### src/rtl/zaman_pkg.sv
// Shared definitions for the time/date register-file write arbiter.
// Holds the field index map, default widths, owner encoding, FSM state
// constants and the bit positions used by the B/U round-robin pair.
package zaman_pkg;

    // Default widths and limits; the top module takes these as parameter defaults.
    localparam int FIELD_DW     = 8;
    localparam int FIELD_AW     = 3;
    localparam int LOCK_MAX_DEF = 8;

    // Field indices inside the time/date register file.
    localparam logic [2:0] ALAN_SANIYE = 3'd0;
    localparam logic [2:0] ALAN_DAKIKA = 3'd1;
    localparam logic [2:0] ALAN_SAAT   = 3'd2;
    localparam logic [2:0] ALAN_GUN    = 3'd3;
    localparam logic [2:0] ALAN_AY     = 3'd4;
    localparam logic [2:0] ALAN_YIL    = 3'd5;

    // Number of valid fields: anything at or above this index is rejected.
    localparam int NFIELD = int'(ALAN_YIL) + 1;

    // Lock owner encoding as seen on the owner output.
    localparam logic [1:0] OWNER_NONE = 2'd0;
    localparam logic [1:0] OWNER_B    = 2'd2;
    localparam logic [1:0] OWNER_U    = 2'd3;

    // Arbiter FSM states.
    localparam logic ST_IDLE   = 1'b0;
    localparam logic ST_LOCKED = 1'b1;

    // Bit positions of B and U in the round-robin request/grant vectors.
    localparam int RR_B = 0;
    localparam int RR_U = 1;

endpackage

### src/rtl/rr_hakem_2.sv
// Two-way round-robin picker for the B/U requester pair.
// Ports:
//   CLK    - system clock
//   reset  - asynchronous active-low reset (pointer returns to favour B)
//   req    - request vector, bit RR_B = B, bit RR_U = U
//   gnt    - combinational one-hot pick (zero when no request)
// The pointer moves to the other requester whenever a pick is made, so the
// caller gates req to zero in cycles where this picker must not win.
module rr_hakem_2
    import zaman_pkg::*;
(
    input  logic       CLK,
    input  logic       reset,
    input  logic [1:0] req,
    output logic [1:0] gnt
);

    logic ptr_q;
    logic ptr_d;

    // ptr_q = 0 favours B, 1 favours U.
    always_comb begin
        gnt   = 2'b00;
        ptr_d = ptr_q;
        if (!ptr_q) begin
            if (req[RR_B])      gnt[RR_B] = 1'b1;
            else if (req[RR_U]) gnt[RR_U] = 1'b1;
        end else begin
            if (req[RR_U])      gnt[RR_U] = 1'b1;
            else if (req[RR_B]) gnt[RR_B] = 1'b1;
        end
        // After a B pick favour U next, after a U pick favour B.
        if (gnt != 2'b00) ptr_d = gnt[RR_B];
    end

    always_ff @(posedge CLK or negedge reset) begin
        if (!reset) ptr_q <= 1'b0;
        else        ptr_q <= ptr_d;
    end

endmodule

### src/rtl/zaman_yazma_hakemi.sv
// Write-port arbiter for the shared time/date field register file.
// Requesters: T (1 Hz tick, fixed top priority), B (button editor) and
// U (UART parser). B and U share round-robin and may lock the port for a
// multi-field burst; a lock is forcibly released after LOCK_MAX grants.
// Ports:
//   CLK, reset                      - clock, asynchronous active-low reset
//   t/b/u_req, _addr, _data         - write requests, held until granted
//   b_lock, u_lock                  - burst ownership request, sampled with req
//   t/b/u_gnt                       - one-cycle grant pulse (write happens then)
//   wr_en, wr_addr, wr_data         - register-file write port
//   owner                           - lock owner (0 none, 2 B, 3 U)
//   addr_err                        - granted write targeted a non-existent field
//   lock_timeout                    - lock forcibly released at LOCK_MAX grants
module zaman_yazma_hakemi #(
    parameter int DW       = zaman_pkg::FIELD_DW,
    parameter int AW       = zaman_pkg::FIELD_AW,
    parameter int NFIELD   = zaman_pkg::NFIELD,
    parameter int LOCK_MAX = zaman_pkg::LOCK_MAX_DEF
) (
    input  logic          CLK,
    input  logic          reset,
    input  logic          t_req,
    input  logic          b_req,
    input  logic          u_req,
    input  logic [AW-1:0] t_addr,
    input  logic [AW-1:0] b_addr,
    input  logic [AW-1:0] u_addr,
    input  logic [DW-1:0] t_data,
    input  logic [DW-1:0] b_data,
    input  logic [DW-1:0] u_data,
    input  logic          b_lock,
    input  logic          u_lock,
    output logic          t_gnt,
    output logic          b_gnt,
    output logic          u_gnt,
    output logic          wr_en,
    output logic [AW-1:0] wr_addr,
    output logic [DW-1:0] wr_data,
    output logic [1:0]    owner,
    output logic          addr_err,
    output logic          lock_timeout
);
    import zaman_pkg::*;

    localparam int CW = $clog2(LOCK_MAX + 1);

    logic          t_gnt_q, b_gnt_q, u_gnt_q;
    logic          t_gnt_d, b_gnt_d, u_gnt_d;
    logic          wr_en_q, wr_en_d;
    logic [AW-1:0] wr_addr_q, wr_addr_d;
    logic [DW-1:0] wr_data_q, wr_data_d;
    logic [1:0]    owner_q, owner_d;
    logic          addr_err_q, addr_err_d;
    logic          lock_timeout_q, lock_timeout_d;
    logic          state_q, state_d;
    logic [CW-1:0] lock_cnt_q, lock_cnt_d;
    logic          b_blk_q, b_blk_d;
    logic          u_blk_q, u_blk_d;

    logic          b_is_owner, u_is_owner;
    logic          t_elig, b_elig, u_elig;
    logic [1:0]    rr_req, rr_gnt;
    logic          pick_t, pick_b, pick_u, any_pick;
    logic [AW-1:0] sel_addr;
    logic [DW-1:0] sel_data;
    logic          owner_req, owner_lock;

    // A requester granted this cycle sits out one edge, except the lock
    // owner, which streams back-to-back.
    assign b_is_owner = (state_q == ST_LOCKED) && (owner_q == OWNER_B);
    assign u_is_owner = (state_q == ST_LOCKED) && (owner_q == OWNER_U);
    assign t_elig     = t_req && !t_gnt_q;
    assign b_elig     = b_req && (!b_gnt_q || b_is_owner);
    assign u_elig     = u_req && (!u_gnt_q || u_is_owner);

    // The round-robin only arbitrates when no lock is held and T is not
    // taking the port, so its pointer moves only on unlocked-path grants.
    assign rr_req = (state_q == ST_IDLE && !t_elig) ? {u_elig, b_elig} : 2'b00;

    rr_hakem_2 u_rr (
        .CLK   (CLK),
        .reset (reset),
        .req   (rr_req),
        .gnt   (rr_gnt)
    );

    // Grant selection and registered write-port values.
    always_comb begin
        pick_t = t_elig;
        pick_b = 1'b0;
        pick_u = 1'b0;
        if (!t_elig) begin
            if (state_q == ST_LOCKED) begin
                pick_b = b_is_owner && b_elig;
                pick_u = u_is_owner && u_elig;
            end else begin
                pick_b = rr_gnt[RR_B];
                pick_u = rr_gnt[RR_U];
            end
        end
        any_pick = pick_t || pick_b || pick_u;

        sel_addr = '0;
        sel_data = '0;
        if (pick_t) begin
            sel_addr = t_addr;
            sel_data = t_data;
        end else if (pick_b) begin
            sel_addr = b_addr;
            sel_data = b_data;
        end else if (pick_u) begin
            sel_addr = u_addr;
            sel_data = u_data;
        end

        t_gnt_d    = pick_t;
        b_gnt_d    = pick_b;
        u_gnt_d    = pick_u;
        // Out-of-range fields still complete the handshake but never write.
        wr_en_d    = any_pick && (int'(sel_addr) < NFIELD);
        addr_err_d = any_pick && (int'(sel_addr) >= NFIELD);
        wr_addr_d  = sel_addr;
        wr_data_d  = sel_data;
    end

    // Lock FSM. A forced release blocks that requester's lock input until
    // it has been seen low once, so it cannot immediately relock.
    always_comb begin
        state_d        = state_q;
        owner_d        = owner_q;
        lock_cnt_d     = lock_cnt_q;
        lock_timeout_d = 1'b0;
        b_blk_d        = b_blk_q && b_lock;
        u_blk_d        = u_blk_q && u_lock;
        owner_req      = b_is_owner ? b_req  : u_req;
        owner_lock     = b_is_owner ? b_lock : u_lock;

        case (state_q)
            ST_IDLE: begin
                if (pick_b && b_lock && !b_blk_q) begin
                    state_d    = ST_LOCKED;
                    owner_d    = OWNER_B;
                    lock_cnt_d = CW'(1);
                end else if (pick_u && u_lock && !u_blk_q) begin
                    state_d    = ST_LOCKED;
                    owner_d    = OWNER_U;
                    lock_cnt_d = CW'(1);
                end
            end
            default: begin
                if (!owner_req) begin
                    state_d    = ST_IDLE;
                    owner_d    = OWNER_NONE;
                    lock_cnt_d = '0;
                end else if (pick_b || pick_u) begin
                    if (lock_cnt_q == CW'(LOCK_MAX - 1)) begin
                        lock_timeout_d = 1'b1;
                        state_d        = ST_IDLE;
                        owner_d        = OWNER_NONE;
                        lock_cnt_d     = '0;
                        if (b_is_owner) b_blk_d = b_lock;
                        else            u_blk_d = u_lock;
                    end else if (!owner_lock) begin
                        state_d    = ST_IDLE;
                        owner_d    = OWNER_NONE;
                        lock_cnt_d = '0;
                    end else begin
                        lock_cnt_d = lock_cnt_q + CW'(1);
                    end
                end
            end
        endcase
    end

    always_ff @(posedge CLK or negedge reset) begin
        if (!reset) begin
            t_gnt_q        <= 1'b0;
            b_gnt_q        <= 1'b0;
            u_gnt_q        <= 1'b0;
            wr_en_q        <= 1'b0;
            wr_addr_q      <= '0;
            wr_data_q      <= '0;
            owner_q        <= OWNER_NONE;
            addr_err_q     <= 1'b0;
            lock_timeout_q <= 1'b0;
            state_q        <= ST_IDLE;
            lock_cnt_q     <= '0;
            b_blk_q        <= 1'b0;
            u_blk_q        <= 1'b0;
        end else begin
            t_gnt_q        <= t_gnt_d;
            b_gnt_q        <= b_gnt_d;
            u_gnt_q        <= u_gnt_d;
            wr_en_q        <= wr_en_d;
            wr_addr_q      <= wr_addr_d;
            wr_data_q      <= wr_data_d;
            owner_q        <= owner_d;
            addr_err_q     <= addr_err_d;
            lock_timeout_q <= lock_timeout_d;
            state_q        <= state_d;
            lock_cnt_q     <= lock_cnt_d;
            b_blk_q        <= b_blk_d;
            u_blk_q        <= u_blk_d;
        end
    end

    assign t_gnt        = t_gnt_q;
    assign b_gnt        = b_gnt_q;
    assign u_gnt        = u_gnt_q;
    assign wr_en        = wr_en_q;
    assign wr_addr      = wr_addr_q;
    assign wr_data      = wr_data_q;
    assign owner        = owner_q;
    assign addr_err     = addr_err_q;
    assign lock_timeout = lock_timeout_q;

endmodule

### config.mk
export PLATFORM = ihp-sg13g2
export DESIGN_NAME = zaman_yazma_hakemi
export DESIGN_NICKNAME = d
export VERILOG_FILES = /design/src/rtl/zaman_pkg.sv /design/src/rtl/rr_hakem_2.sv /design/src/rtl/zaman_yazma_hakemi.sv
export SDC_FILE = /design/constraint.sdc
export NUM_CORES = 1
export LEC_CHECK = 0
export BUFFER_PORTS_ARGS = -buffer_cell sg13g2_buf_2
export CAP_MARGIN = 40
export CELL_PAD_IN_SITES_DETAIL_PLACEMENT = 2
export CELL_PAD_IN_SITES_GLOBAL_PLACEMENT = 2
export CORE_MARGIN = 17
export CORE_UTILIZATION = 28
export DETAILED_ROUTE_END_ITERATION = 6
export PLACE_DENSITY = 0.74
export SYNTH_ARGS = -nofsm -noshare
export SYNTH_HDL_FRONTEND = slang
export SYNTH_SLANG_ARGS = --single-unit
### constraint.sdc
create_clock -name CLK -period 1.15 [get_ports CLK]
set_input_delay 0.115 -clock CLK [delete_from_list [all_inputs] [get_ports CLK]]
set_output_delay 0.115 -clock CLK [all_outputs]
set_load 0.02 [all_outputs]
### ihp-sg13g2_excerpts/config.mk
# Excerpt of ihp-sg13g2/config.mk
# A value set with ?= is a default, which the design's own settings replace.
export DONT_USE_CELLS += \
sg13g2_lgcp_1 \
sg13g2_sighold \
sg13g2_slgcp_1 \
sg13g2_dfrbp_2
export MIN_ROUTING_LAYER    ?= Metal2
export MAX_ROUTING_LAYER    ?= Metal5
### ihp-sg13g2_excerpts/tech.lef
# Excerpt of ihp-sg13g2/lef/sg13g2_tech.lef
LAYER Metal2
  TYPE ROUTING ;
  DIRECTION VERTICAL ;
  PITCH 0.48 ;
  WIDTH 0.20 ;
END Metal2
LAYER Metal3
  TYPE ROUTING ;
  DIRECTION HORIZONTAL ;
  PITCH 0.42 ;
  WIDTH 0.20 ;
END Metal3
LAYER Metal4
  TYPE ROUTING ;
  DIRECTION VERTICAL ;
  PITCH 0.48 ;
  WIDTH 0.20 ;
END Metal4
LAYER Metal5
  TYPE ROUTING ;
  DIRECTION HORIZONTAL ;
  PITCH 0.42 ;
  WIDTH 0.20 ;
END Metal5
# Excerpt of ihp-sg13g2/lef/sg13g2_stdcell.lef
SITE CoreSite
  CLASS CORE ;
  SIZE 0.48 BY 3.78 ;
END CoreSite
### ihp-sg13g2_excerpts/setRC.tcl
# Excerpt of ihp-sg13g2/setRC.tcl
# Resistance in kohm and capacitance in pF, per um of wire. Final timing uses extracted values instead.
set_layer_rc -layer Metal2 -resistance 2.53519E-03 -capacitance 1.69121E-04
set_layer_rc -layer Metal3 -resistance 1.54329E-03 -capacitance 1.82832E-04
set_layer_rc -layer Metal4 -resistance 6.31424E-04 -capacitance 1.66454E-04
set_layer_rc -layer Metal5 -resistance 6.84051E-04 -capacitance 8.57431E-05
set_wire_rc -signal -resistance 2.07259E-03 -capacitance 1.73072E-04
set_wire_rc -clock -resistance 2.48603E-03 -capacitance 1.44812E-04
### ihp-sg13g2_excerpts/cells.lib
/* An excerpt, not the whole library; the values are those that the flow read. Cells: for some kinds
   of gate, the type with the most instances after synthesis of run 1. It also covers part of the
   worst setup path after synthesis of run 1. Some of that path's arcs have their delay table, with
   only the index points near the path's slews and loads. Of an arc's conditions, only those that
   set its delay on the path are kept. The other tables are samples, cut to their first index
   points. Other cells, attributes and tables are omitted. */
/* ihp-sg13g2/lib/sg13g2_stdcell_typ_1p20V_25C.lib */
library (sg13g2_stdcell_typ_1p20V_25C) {
  delay_model : table_lookup;
  capacitive_load_unit (1,pf);
  leakage_power_unit : "1pW";
  time_unit : "1ns";
  voltage_unit : "1V";
  nom_temperature : 25;
  nom_voltage : 1.2;
  operating_conditions (sg13g2_stdcell_typ_1p20V_25C) {
    process : 1;
    temperature : 25;
    voltage : 1.2;
  }
  lu_table_template (TIMING_DELAY_7x7ds1) {
    variable_1 : input_net_transition;
    variable_2 : total_output_net_capacitance;
  }
  power_lut_template (passive_POWER_7x1ds1) {
    variable_1 : input_transition_time;
  }
  cell (sg13g2_a21o_1) {
    area : 12.7008;
    pin (X) {
      direction : "output";
      function : "((A1*A2)+B1)";
      max_capacitance : 0.3;
      timing () {
        related_pin : "B1";
        timing_sense : positive_unate;
        timing_type : combinational;
        when : "(A1 * !A2)";
        cell_rise (TIMING_DELAY_7x7ds1) {
          index_1 ("0.174, 0.3294");
          index_2 ("0.001, 0.0234");
          values ( \
            "0.1082, 0.178382", \
            "0.137853, 0.21279" \
          );
        }
      }
    }
    pin (A1) {
      direction : "input";
      capacitance : 0.00271758;
    }
    pin (A2) {
      direction : "input";
      capacitance : 0.00280734;
    }
    pin (B1) {
      direction : "input";
      capacitance : 0.00263163;
    }
  }
  cell (sg13g2_a22oi_1) {
    area : 10.8486;
    cell_leakage_power : 138.865;
    pin (Y) {
      direction : "output";
      function : "!((A1*A2)+(B1*B2))";
      max_capacitance : 0.3;
      timing () {
        related_pin : "A2";
        timing_sense : negative_unate;
        timing_type : combinational;
        when : "(A1 * B1)";
        cell_fall (TIMING_DELAY_7x7ds1) {
          index_1 ("0.0186, 0.0966");
          index_2 ("0.001, 0.0234");
          values ( \
            "0.0483823, 0.143352", \
            "0.0785711, 0.180684" \
          );
        }
      }
    }
    pin (A1) {
      direction : "input";
      capacitance : 0.00310361;
    }
    pin (A2) {
      direction : "input";
      capacitance : 0.00309569;
    }
    pin (B1) {
      direction : "input";
      capacitance : 0.00303787;
    }
    pin (B2) {
      direction : "input";
      capacitance : 0.00301539;
    }
  }
  cell (sg13g2_dfrbpq_1) {
    area : 48.9888;
    cell_leakage_power : 510.516;
    pin (Q) {
      direction : "output";
      function : "IQ";
      max_capacitance : 0.3;
      timing () {
        related_pin : "CLK";
        timing_sense : non_unate;
        timing_type : rising_edge;
        cell_rise (TIMING_DELAY_7x7ds1) {
          index_1 ("0.0186, 0.0966");
          index_2 ("0.0234, 0.039");
          values ( \
            "0.221556, 0.264872", \
            "0.259702, 0.303134" \
          );
        }
      }
    }
    pin (CLK) {
      direction : "input";
      capacitance : 0.00276968;
      internal_power () {
        rise_power (passive_POWER_7x1ds1) {
          index_1 ("0.0186, 0.0966, 0.174");
          values ( \
            "0.0110468, 0.0106605, 0.0106869" \
          );
        }
      }
    }
    pin (D) {
      direction : "input";
      capacitance : 0.00141962;
    }
    pin (RESET_B) {
      direction : "input";
      capacitance : 0.00508666;
    }
    ff (IQ,IQN) {
      clear : "RESET_B'";
      clocked_on : "CLK";
      next_state : "D";
    }
  }
  cell (sg13g2_mux2_1) {
    area : 18.144;
    pin (X) {
      direction : "output";
      function : "(!S*A0)+(S*A1)";
      max_capacitance : 0.3;
      timing () {
        related_pin : "S";
        timing_sense : negative_unate;
        timing_type : combinational;
        when : "(A0 * !A1)";
        cell_fall (TIMING_DELAY_7x7ds1) {
          index_1 ("0.0966, 0.174");
          index_2 ("0.001, 0.0234");
          values ( \
            "0.171992, 0.237997", \
            "0.193266, 0.259153" \
          );
        }
      }
    }
    pin (A0) {
      direction : "input";
      capacitance : 0.00278055;
    }
    pin (A1) {
      direction : "input";
      capacitance : 0.00288461;
    }
    pin (S) {
      direction : "input";
      capacitance : 0.00505031;
    }
  }
  cell (sg13g2_nand2_1) {
    area : 7.2576;
    cell_leakage_power : 81.2456;
    pin (Y) {
      direction : "output";
      function : "!(A*B)";
      max_capacitance : 0.3;
    }
    pin (A) {
      direction : "input";
      capacitance : 0.00288593;
    }
    pin (B) {
      direction : "input";
      capacitance : 0.00297812;
    }
  }
  cell (sg13g2_nor2b_1) {
    area : 9.072;
    pin (Y) {
      direction : "output";
      function : "!(A+!B_N)";
      max_capacitance : 0.3;
      timing () {
        related_pin : "B_N";
        timing_sense : positive_unate;
        timing_type : combinational;
        cell_rise (TIMING_DELAY_7x7ds1) {
          index_1 ("0.0966, 0.174, 0.3294");
          index_2 ("0.001, 0.0234");
          values ( \
            "0.105429, 0.236985", \
            "0.126989, 0.258726", \
            "0.15766, 0.290193" \
          );
        }
      }
    }
    pin (A) {
      direction : "input";
      capacitance : 0.00292348;
    }
    pin (B_N) {
      direction : "input";
      capacitance : 0.00226593;
    }
  }
  cell (sg13g2_o21ai_1) {
    area : 9.072;
    cell_leakage_power : 126.64;
    pin (Y) {
      direction : "output";
      function : "!((A1+A2)*B1)";
      max_capacitance : 0.3;
      timing () {
        related_pin : "A2";
        timing_sense : negative_unate;
        timing_type : combinational;
        cell_rise (TIMING_DELAY_7x7ds1) {
          index_1 ("0.0186, 0.0966, 0.174");
          index_2 ("0.001, 0.0234, 0.039");
          values ( \
            "0.0584838, 0.216364, 0.323736", \
            "0.0878974, 0.251992, 0.359716", \
            "0.108542, 0.286795, 0.394957" \
          );
        }
      }
    }
    pin (A1) {
      direction : "input";
      capacitance : 0.00337155;
    }
    pin (A2) {
      direction : "input";
      capacitance : 0.0033406;
    }
    pin (B1) {
      direction : "input";
      capacitance : 0.00320963;
    }
  }
}
Cells and area after synthesis of run 1, for the excerpt's cell types
{ "synth_cell_usage": {"columns": ["cell", "count", "area_um2"], "rows": [
  ["dfrbpq_1", 27, 1322.7],
  ["o21ai_1", 23, 208.7],
  ["nand2_1", 17, 123.4],
  ["a22oi_1", 16, 173.6],
  ["a21o_1", 5, 63.5],
  ["nor2b_1", 3, 27.2],
  ["mux2_1", 1, 18.1],
  ["other types (24)", 82, 836.4],
  ["total", 174, 2773.6]
]} }

Worst setup path after synthesis of run 1, arc by arc
Ideal clock, no wire load.
{ "synth_path_start": {"path_type": "reg2reg", "launch_clk_at_ns": 0.0000} }
{ "synth_arcs": {"columns": ["cell", "pins", "edges", "input_slew_ns", "fanout", "output_load_pF", "arc_delay_ns"], "rows": [
  ["dfrbpq_1", "CLK -> Q", "rise -> rise", 0.0000, 6, 0.0340, 0.2419],
  ["nor2b_1", "B_N -> Y", "rise -> rise", 0.1457, 4, 0.0142, 0.1967],
  ["mux2_1", "S -> X", "rise -> fall", 0.1436, 4, 0.0116, 0.2161],
  ["o21ai_1", "A2 -> Y", "fall -> rise", 0.0601, 5, 0.0154, 0.1781],
  ["a21o_1", "B1 -> X", "rise -> rise", 0.1881, 1, 0.0032, 0.1177],
  ["a22oi_1", "A2 -> Y", "rise -> fall", 0.0336, 1, 0.0014, 0.0560]
]} }
{ "synth_path_end": {"t_arrival_ns": 1.0066, "required_time_ns": 1.0187, "setup_slack_ns": 0.0121} }

==> metrics.json, run 1 <==
{
  "antenna_violations_before_repair": 0,
  "finalWirelength_microns": 8110,
  "max_slew.worst_pin.slew_ns": 0.237,
  "power.density_nw_per_um2": 860,
  "antenna_cells_inserted": 0,
  "grt_pass1_wl_microns": 12000,
  "vias": 1692,
  "cts-buffers-inserted": 5,
  "fin_crit_ns": 1.16,
  "antenna_left": 0,
  "post_drt_via_cell_ratio": 6.06,
  "worstSkewPairLatency_ns": 0.20,
  "worstSetupStartpointType": "register",
  "layout.cells.most_common_list": "72 x buf_2, 29 x buf_1, 24 x dfrbpq_1",
  "netlist_area_sq_um": 2770,
  "vdd.ir_drop.worst_mv": 5.12,
  "hold_path_class": "primary input to register",
  "cts_root_buf": "buf_4",
  "area_fraction_of_the_dominant_cell_type_after_synthesis": 0.477,
  "setup.worst_path.end_class": "register",
  "detail_route.iter0.violations": 85,
  "core_region_sq_um": 9340,
  "hold_viol": 0,
  "max_cap_check_violation_count": 0,
  "ys_seq_elements": 27,
  "synth.largest_area_cell": "dfrbpq_1",
  "totalNegativeSetupSlack_ns": -0.0905,
  "route.detailed.drc": 0,
  "synth.avg_cell_area_sq_um": 15.9,
  "finalWorstSetupSlack_ns": -0.0146,
  "place.gp.congestion": 0.569,
  "worstSetupPathType": "register to register",
  "reg2reg_depth": 8,
  "pins_over_their_fanout_limit": 0,
  "postSynthNetCount": 214,
  "yosys_most_used_dff": "dfrbpq_1",
  "grt_setup_unrepaired": "true",
  "whs_path_depth": 3,
  "nets": 320,
  "maxSlewViolCount": 0,
  "fin_crit_sh": 1.01,
  "worstPathArrival_ns": 1.24,
  "timing.max_slew.rel_slack": 0.905,
  "power_mw": 3.26,
  "taps": 0,
  "chipWidth_microns": 134,
  "ys_types": 31,
  "gr-usage-all-layers": 0.0612,
  "crit_fanout": 7,
  "dpl-instance-area_sq_um": 3570,
  "starting_density": 0.297,
  "achievable-frequency_ghz": 0.859,
  "htree_num_levels": 2,
  "synth.yosys.warnings": 1,
  "die_height_microns": 134,
  "areaGrowthSynthToFinish_pct": 36.8,
  "mostFrequentLayoutCell": "buf_2",
  "leakage_nw": 360,
  "timing.final.setup_violations": 11,
  "cp_num_cells": 8,
  "clk_pin_slew_worst_paths_ns": 0.05,
  "top_level_ports": 59,
  "multiInputGateArea_sq_um": 1300,
  "timing.critical_path.required_ns": 1.23,
  "seq_area_frac_synth": 0.477,
  "synth_top_cells_by_area": "dfrbpq_1 48%, o21ai_1 7.5%, a22oi_1 6.3%",
  "first_pass_iters": 4,
  "status": "complete, but fails checks",
  "final_routed_wire_length_divided_by_cell_count_microns": 29.1,
  "placement_row_count": 25,
  "overflow": 0,
  "fill_cells": 657,
  "grt_max_degree": 9,
  "critical-path-max-stage-delay_ns": 0.18,
  "drive_gt1_frac": 0.362,
  "tritoncts": "built",
  "hold_buffers": 0,
  "design.die.area_sq_um": 17800,
  "critical_path.cell_chain": "nand2b_2 > buf_1 > nand4_1 > buf_4 > a21o_2 > buf_8 > a22oi_1 > o21ai_1",
  "critical_path.top_delay_family": "buffers and inverters",
  "crit_buf_inv": 3,
  "clk_path_buf_depth": 2,
  "violated_checks": "setup timing",
  "register_area_sq_um": 1330,
  "critPathSlowestCell": "dfrbpq_1",
  "first_global_vias": 1785,
  "fin_skew_ns": 0.00786,
  "cts.sink_count": 27,
  "synthesis.instances": 174,
  "io_buffers": 58,
  "finalInstanceArea_sq_um": 3790,
  "hpwl_microns": 6520
}
-- sequential cells by signal (all words and copies together), names as in the netlist, 2 cells and up --
register	cells
lock_cnt_q	4
wr_data	8
owner	2
wr_addr	3
-- kinds of logic after synthesis --
| logic type | share of synthesized area |
|---|---|
| AOI/OAI and AO/OA | 0.222 |
| buffers and inverters | 0.0706 |
| DFF | 0.477 |
| muxes | 0.00654 |
| and+or+nand+nor | 0.224 |
-- path summary, 6_finish.rpt --
path                            slack (ns)                        end                 startpoint
worst max-delay path                 -0.01       wr_data[2]$_DFF_PN0_            t_gnt$_DFF_PN0_
worst min-delay path                  0.07       wr_data[6]$_DFF_PN0_                  t_data[6]
worst max register to register       -0.01       wr_data[2]$_DFF_PN0_            t_gnt$_DFF_PN0_
worst min register to register        0.28  lock_cnt_q[3]$_DFFE_PN0P_  lock_cnt_q[3]$_DFFE_PN0P_
max in group asynchronous             0.69       wr_addr[2]$_DFF_PN0_                      reset
min in group asynchronous             0.16            t_gnt$_DFF_PN0_                      reset
-- Yosys cell counts (2+ instances only) --
master / n
nand4_1: 3
and3_1: 2
and2_1: 3
buf_8: 2
nand2b_1: 6
a221oi_1: 7
nor3_1: 3
and4_1: 2
nand3_1: 3
buf_1: 4
nor4_1: 5
nand2_1: 17
nand3b_1: 4
nor2_1: 6
inv_1: 13
nor2b_1: 3
dfrbpq_1: 27
or2_1: 4
a22oi_1: 16
a21o_1: 5
a21oi_1: 6
buf_4: 2
o21ai_1: 23
-- final cells by class --
cell class,count,share of cell area
sequential,27,0.350
clock buffer,5,0.0191
inverter,14,0.0215
multi-input combinational,124,0.344
clock inverter,1,0.00143
timing repair buffer,108,0.264
-- metal layers --
| layer | GRT usage | vias to the layer above | wire length, microns |
|---|---|---|---|
| Metal1 | - | 868 | - |
| Metal2 | 0.159 | 792 | 4550 |
| Metal3 | 0.0932 | 32 | 3430 |
| Metal4 | 0 | 0 | 132 |
| Metal5 | 0 | - | 0 |
-- stage by stage --
stage,instances,hold WS (ns),utilization,setup slack (ns)
5_1_grt,279,0.0712,0.406,-0.0853
3_3_place_gp,267,0.267,0.382,-0.0318
6_report,279,0.0735,0.406,-0.0146
4_1_cts,274,0.0670,0.395,-0.0365
2_1_floorplan,174,0.206,-,0.0121
3_5_place_dp,267,0.275,0.382,-0.0567
-- tightest hold or removal path, stage by stage --
cell and delay, ns:
buf_2 0.06, nand2_1 0.03, o21ai_1 0.04
-- report_power, final --
| part | internal [mW] | switching [mW] |
|---|---|---|
| Sequential | 1.58 | 0.0735 |
| Clock | 0.164 | 0.204 |
| Combinational | 0.561 | 0.676 |
| Total | 2.31 | 0.953 |
-- timing repair --
action                                  CTS  global route
setup buffers                             1             6
endpoints found under the setup margin   20            23
gates cloned                              0             0
gates resized for setup                  10            16
pin swaps                                 6            20
Note: power is estimated with default switching activity, not from simulation.
==> run 2: changes to the inputs <==
--- a/config.mk
+++ b/config.mk
@@ -12,6 +12,7 @@
 export CORE_MARGIN = 17
 export CORE_UTILIZATION = 28
 export DETAILED_ROUTE_END_ITERATION = 6
+export HOLD_SLACK_MARGIN = 0.08
 export PLACE_DENSITY = 0.74
 export SYNTH_ARGS = -nofsm -noshare
 export SYNTH_HDL_FRONTEND = slang
==> metrics.json, run 2 (synthesis gave the netlist of run 1 again) <==
{
  "dpl-instance-area_sq_um": 3570,
  "core_region_sq_um": 9340,
  "violated_checks": "setup timing",
  "first_pass_iters": 4,
  "taps": 0,
  "grt_max_degree": 9,
  "worstSetupPathType": "register to register",
  "areaGrowthSynthToFinish_pct": 42.2,
  "starting_density": 0.297,
  "worst_r2r_endpoint": "owner[1]$_DFFE_PN0P_",
  "pins_over_their_fanout_limit": 0,
  "die_height_microns": 134,
  "fin_crit_sh": 1.01,
  "detail_route.iter0.violations": 74,
  "gr-usage-all-layers": 0.0631,
  "layout.cells.most_common_list": "74 x buf_2, 26 x buf_1, 24 x dfrbpq_1",
  "largest_reg_flops": 8,
  "leakage_nw": 355,
  "timing.final.setup_violations": 3,
  "io_buffers": 58,
  "grt_setup_unrepaired": "true",
  "achievable-frequency_ghz": 0.857,
  "placed_cells_incl_taps": 267,
  "timing.critical_path.required_ns": 1.23,
  "fin_skew_ns": 0.00514,
  "final-instance-count-excl-fill": 287,
  "totalNegativeSetupSlack_ns": -0.0401,
  "design.die.area_sq_um": 17800,
  "post_drt_via_cell_ratio": 5.99,
  "endpoint": "owner[1]$_DFFE_PN0P_",
  "grt_pass1_wl_microns": 12400,
  "max_slew.worst_pin.slew_ns": 0.242,
  "timing.max_slew.rel_slack": 0.903,
  "worstSetupStartpointType": "register",
  "hold_path_class": "primary input to register",
  "placement_row_count": 25,
  "tritoncts": "built",
  "worstSkewPairLatency_ns": 0.20,
  "finalInstanceArea_sq_um": 3950,
  "first_global_vias": 1812,
  "timing.rr.start": "u_gnt$_DFF_PN0_",
  "fin_crit_ns": 1.17,
  "reg2reg_depth": 6,
  "nets": 328,
  "maxSlewViolCount": 0,
  "cp-startpoint": "u_gnt$_DFF_PN0_",
  "htree_num_levels": 2,
  "top_level_ports": 59,
  "final_routed_wire_length_divided_by_cell_count_microns": 30.3,
  "chipWidth_microns": 134,
  "drive_gt1_frac": 0.366,
  "finalWirelength_microns": 8700,
  "clk_path_buf_depth": 2,
  "worstPathArrival_ns": 1.25,
  "antenna_left": 0,
  "setup.worst_path.end_class": "register",
  "hold_viol": 0,
  "max_cap_check_violation_count": 0,
  "hpwl_microns": 6520,
  "antenna_violations_before_repair": 0,
  "finalWorstSetupSlack_ns": -0.0166,
  "vias": 1719,
  "place.gp.congestion": 0.569,
  "mostFrequentLayoutCell": "buf_2",
  "cts-buffers-inserted": 5,
  "worst_setup_slack_for_register_to_register_paths_ns": -0.02,
  "crit_fanout": 3,
  "route.detailed.drc": 0,
  "antenna_cells_inserted": 0,
  "post-place-ws_ns": -0.0567,
  "cts_root_buf": "buf_4",
  "vdd.ir_drop.worst_mv": 5.39,
  "power.density_nw_per_um2": 839,
  "status": "complete, but fails checks",
  "overflow": 0,
  "cts.sink_count": 27,
  "final_util": 0.422,
  "clk_pin_slew_worst_paths_ns": 0.05
}
-- run 2: cell count changes in the layout (fill, tap and decap cells not counted), sizes merged --
cell	delta
dlygate4sd3	+7
buf	+1
-- run 2: how the worst min path moves through the flow --
stage | cells past startpoint | to | slack (ns) | from
after floorplan | 0 | addr_err$_DFF_PN0_ | 0.21 | reset
after global placement | 1 | lock_cnt_q[3]$_DFFE_PN0P_ | 0.27 | lock_cnt_q[3]$_DFFE_PN0P_
after detailed placement | 1 | lock_cnt_q[3]$_DFFE_PN0P_ | 0.28 | lock_cnt_q[3]$_DFFE_PN0P_
after CTS | 3 | wr_data[3]$_DFF_PN0_ | 0.09 | t_data[3]
after global routing | 3 | wr_data[7]$_DFF_PN0_ | 0.1 | t_data[7]
final | 3 | wr_data[7]$_DFF_PN0_ | 0.09 | t_data[7]
-- run 2: critical path: stages, from the launching register on --
cell,delay (ns)
dfrbpq_1,0.20
nand2b_1,0.17
nor2_1,0.18
a21oi_2,0.12
a221oi_1,0.18
buf_2,0.14
o21ai_1,0.07
-- run 2: report_power, final --
part	total (mW)	internal (mW)	switching (mW)
Combinational	1.29	0.580	0.709
Clock	0.364	0.164	0.200
Sequential	1.66	1.58	0.0734
Total	3.31	2.33	0.983
-- run 2: what timing repair did --
action,CTS,global route
hold buffers,7,0
gates resized for setup,10,22
hold endpoints to repair,7,0
endpoints found under the setup margin,20,23
pin swaps,6,18
setup buffers,1,7
-- run 2: layout make-up --
type                            instances  area [sq um]
Fill cell                             641          5400
Sequential cell                        27          1330
Multi-Input combinational cell        124          1310
Timing Repair Buffer                  116          1150
Inverter                               14          81.6
Clock buffer                            5          72.6
Clock inverter                          1          5.44
-- run 2: stage by stage --
| step | total power, mW | hold slack (ns) |
|---|---|---|
| global route | 3.50 | 0.0970 |
| finish | 3.31 | 0.0907 |
| floorplan | 2.31 | 0.206 |
| CTS | 3.22 | 0.0856 |
| detailed placement | 2.81 | 0.275 |
| global placement | 2.79 | 0.267 |
-- run 2: routing by layer --
| layer | vias to the layer above | global-route usage | wire length [microns] |
|---|---|---|---|
| Metal5 | - | 0 | 1 |
| Metal2 | 801 | 0.169 | 4990 |
| Metal3 | 38 | 0.0928 | 3470 |
| Metal4 | 2 | 0 | 237 |
| Metal1 | 878 | - | - |
==> run 3: changes to the inputs <==
--- a/config.mk
+++ b/config.mk
@@ -13,7 +13,8 @@
 export CORE_UTILIZATION = 28
 export DETAILED_ROUTE_END_ITERATION = 6
 export HOLD_SLACK_MARGIN = 0.08
-export PLACE_DENSITY = 0.74
+export PLACE_DENSITY_LB_ADDON = 0.1
 export SYNTH_ARGS = -nofsm -noshare
 export SYNTH_HDL_FRONTEND = slang
+export SYNTH_HIERARCHICAL = 1
 export SYNTH_SLANG_ARGS = --single-unit
==> metrics.json, run 3 <==
{
  "finalWirelength_microns": 8360,
  "critical_path.cell_chain": "nand2b_2 > inv_4 > buf_1 > nor4_2 > buf_2 > a21oi_2 > nand2b_1 > nor2_2 > a221oi_1 > buf_2 > buf_1 > a22oi_1 > o21ai_1",
  "grt_setup_unrepaired": "true",
  "starting_density": 0.290,
  "critPathSlowestCell": "dfrbpq_2",
  "antenna_cells_inserted": 0,
  "gr-usage-all-layers": 0.0672,
  "largest_reg_flops": 8,
  "multiInputGateArea_sq_um": 1190,
  "worst_r2r_endpoint": "wr_data[2]$_DFF_PN0_",
  "fin_skew_ns": 0.0117,
  "grt_pass1_wl_microns": 12900,
  "grt_max_degree": 9,
  "first_pass_iters": 4,
  "ys_types": 28,
  "violated_checks": "setup timing",
  "post-place-ws_ns": -0.237,
  "final-instance-count-excl-fill": 305,
  "top_level_ports": 59,
  "reg2reg_depth": 13,
  "leakage_nw": 335,
  "seq_area_frac_synth": 0.501,
  "finalInstanceArea_sq_um": 3930,
  "endpoint": "wr_data[2]$_DFF_PN0_",
  "combinationalPowerShare": 0.368,
  "power_mw": 3.19,
  "drive_gt1_frac": 0.351,
  "nets": 344,
  "core_region_sq_um": 9120,
  "metal3RoutedLength_microns": 3300,
  "place.gp.congestion": 0.525,
  "max_slew.worst_pin.slew_ns": 0.223,
  "chipWidth_microns": 131,
  "htree_num_levels": 2,
  "critical-path-max-stage-delay_ns": 0.19,
  "timing.max_slew.rel_slack": 0.911,
  "fin_crit_ns": 1.52,
  "most_used_standard_cells_in_the_synthesized_netlist": "27 x dfrbpq_1, 24 x inv_1, 19 x o21ai_1",
  "layout.cells.most_common_list": "76 x buf_2, 55 x buf_1, 26 x dfrbpq_1",
  "worstPathArrival_ns": 1.59,
  "yosys_most_used_dff": "dfrbpq_1",
  "hpwl_microns": 6520,
  "die_height_microns": 131,
  "power.net_switching_mw": 0.914,
  "postSynthNetCount": 209,
  "maxSlewViolCount": 0,
  "worstSetupStartpointType": "register",
  "pins_over_their_fanout_limit": 0,
  "timing.final.setup_violations": 25,
  "dpl-instance-area_sq_um": 3500,
  "hold_path_class": "primary input to register",
  "yosys.cell_count.top_type": "dfrbpq_1",
  "power.share.sequential": 0.508,
  "achievable-frequency_ghz": 0.659,
  "p_clk_frac": 0.124,
  "placed_cells_incl_taps": 267,
  "finalWorstSetupSlack_ns": -0.368,
  "cts.sink_count": 27,
  "tritoncts": "built",
  "fill_cells": 650,
  "fin_crit_sh": 1.32,
  "synth.yosys.warnings": 4,
  "post_drt_via_cell_ratio": 5.50,
  "register_area_sq_um": 1320,
  "final_routed_wire_length_divided_by_cell_count_microns": 27.4,
  "timing.critical_path.required_ns": 1.22,
  "mostFrequentLayoutCell": "buf_2",
  "detail_route.iter0.violations": 90,
  "status": "complete, but fails checks",
  "metal4_length_microns": 80,
  "clk_pin_slew_worst_paths_ns": 0.05,
  "power_switching_share": 0.286,
  "synth.largest_area_cell": "dfrbpq_1",
  "io_buffers": 58,
  "wl_metal2_microns": 4980,
  "cts-buffers-inserted": 5,
  "placement_row_count": 25,
  "synth.avg_cell_area_sq_um": 15.6,
  "synthesis.instances": 169,
  "power.density_nw_per_um2": 812,
  "worst_setup_slack_for_register_to_register_paths_ns": -0.37,
  "vdd.ir_drop.worst_mv": 5.65,
  "antenna_violations_before_repair": 0,
  "first_global_vias": 1875,
  "timing.rr.start": "t_gnt$_DFF_PN0_",
  "design.die.area_sq_um": 17200,
  "worstSkewPairLatency_ns": 0.20,
  "hold_viol": 0,
  "clk_path_buf_depth": 2,
  "cts_root_buf": "buf_4",
  "areaGrowthSynthToFinish_pct": 48.8,
  "area_fraction_of_the_dominant_cell_type_after_synthesis": 0.501,
  "vias": 1676,
  "overflow": 0,
  "setup.worst_path.end_class": "register",
  "netlist_area_sq_um": 2640,
  "route.detailed.drc": 0,
  "antenna_left": 0,
  "max_cap_check_violation_count": 0,
  "crit_fanout": 8,
  "ys_seq_elements": 27,
  "synth_top_cells_by_area": "dfrbpq_1 50%, a22oi_1 6.6%, o21ai_1 6.5%",
  "cellInternalPower_mw": 2.28,
  "cp-startpoint": "t_gnt$_DFF_PN0_",
  "worstSetupPathType": "register to register",
  "taps": 0
}
## run 3: cell types whose count changed in the layout (fill, tap and decap cells not counted), moves of 3 or more
cell,delta
nand2b_1,+3
buf_4,-4
or2_1,-3
inv_1,+10
a21oi_2,+3
o21ai_1,-4
nand2_1,-11
nand3_1,+3
nor2b_1,+5
buf_1,+29
a221oi_1,-5
dlygate4sd3_1,-5
## run 3: worst min path at each step
stage,from,to,slack (ns),cells after the start
2_1_floorplan,u_lock,u_blk_q$_DFF_PN0_,0.20,1
4_1_cts,t_data[7],wr_data[7]$_DFF_PN0_,0.08,3
6_report,t_data[2],wr_data[2]$_DFF_PN0_,0.09,3
3_3_place_gp,lock_cnt_q[3]$_DFFE_PN0P_,lock_cnt_q[3]$_DFFE_PN0P_,0.26,2
3_5_place_dp,lock_cnt_q[3]$_DFFE_PN0P_,lock_cnt_q[3]$_DFFE_PN0P_,0.27,2
5_1_grt,t_data[2],wr_data[2]$_DFF_PN0_,0.09,3
## run 3: final cells by class
| class | instances | share of cell area |
|---|---|---|
| inverters | 25 | 0.0365 |
| repair buffers | 134 | 0.299 |
| clock buffers | 7 | 0.0222 |
| clock inverters | 1 | 0.00138 |
| flip-flops and latches | 27 | 0.337 |
| multi-input cells | 111 | 0.304 |
## run 3: layer usage
layer | part of all wire | up-vias | track usage
Metal1 | - | 875 | -
Metal2 | 0.60 | 779 | 0.183
Metal3 | 0.39 | 22 | 0.0957
Metal4 | 0.0096 | 0 | 0.00220
Metal5 | 0 | - | 0
## run 3: power groups by stage
| stage | logic [mW] | clock network, mW | registers, mW |
|---|---|---|---|
| after CTS | 1.12 | 0.418 | 1.62 |
| after global placement | 0.982 | 0 | 1.63 |
| after floorplan | 0.456 | 0 | 1.72 |
| after detailed placement | 1.01 | 0 | 1.64 |
| final | 1.17 | 0.397 | 1.62 |
| after global routing | 1.28 | 0.447 | 1.64 |
## run 3: critical path: cells and delay by family (launching register included)
kind,cells,cell delay (ns)
buf+inv,5,0.48
compound gates,4,0.32
simple gates,4,0.40
flops,1,0.19
## run 3: cells by family after synthesis
| kind of cell | share of synthesized area |
|---|---|
| and+or+nand+nor | 0.214 |
| AOI/OAI and AO/OA | 0.183 |
| muxes | 0.0206 |
| DFF | 0.501 |
| buffers and inverters | 0.0817 |
## run 3: per-stage QoR
step            util  setup TNS, ns  hold WS, ns
6_report       0.431          -7.98       0.0932
5_1_grt        0.431         -11.21       0.0867
4_1_cts        0.422          -4.40       0.0845
3_5_place_dp   0.384          -4.48        0.274
3_3_place_gp   0.384          -2.46        0.264
2_1_floorplan      -          -4.39        0.204
## run 3: repair_timing
item,CTS,global route
setup endpoints to repair,24,25
hold endpoints to repair,1,1
resized for setup,14,13
hold buffers,1,1
setup buffers,23,7
pin swaps,20,17
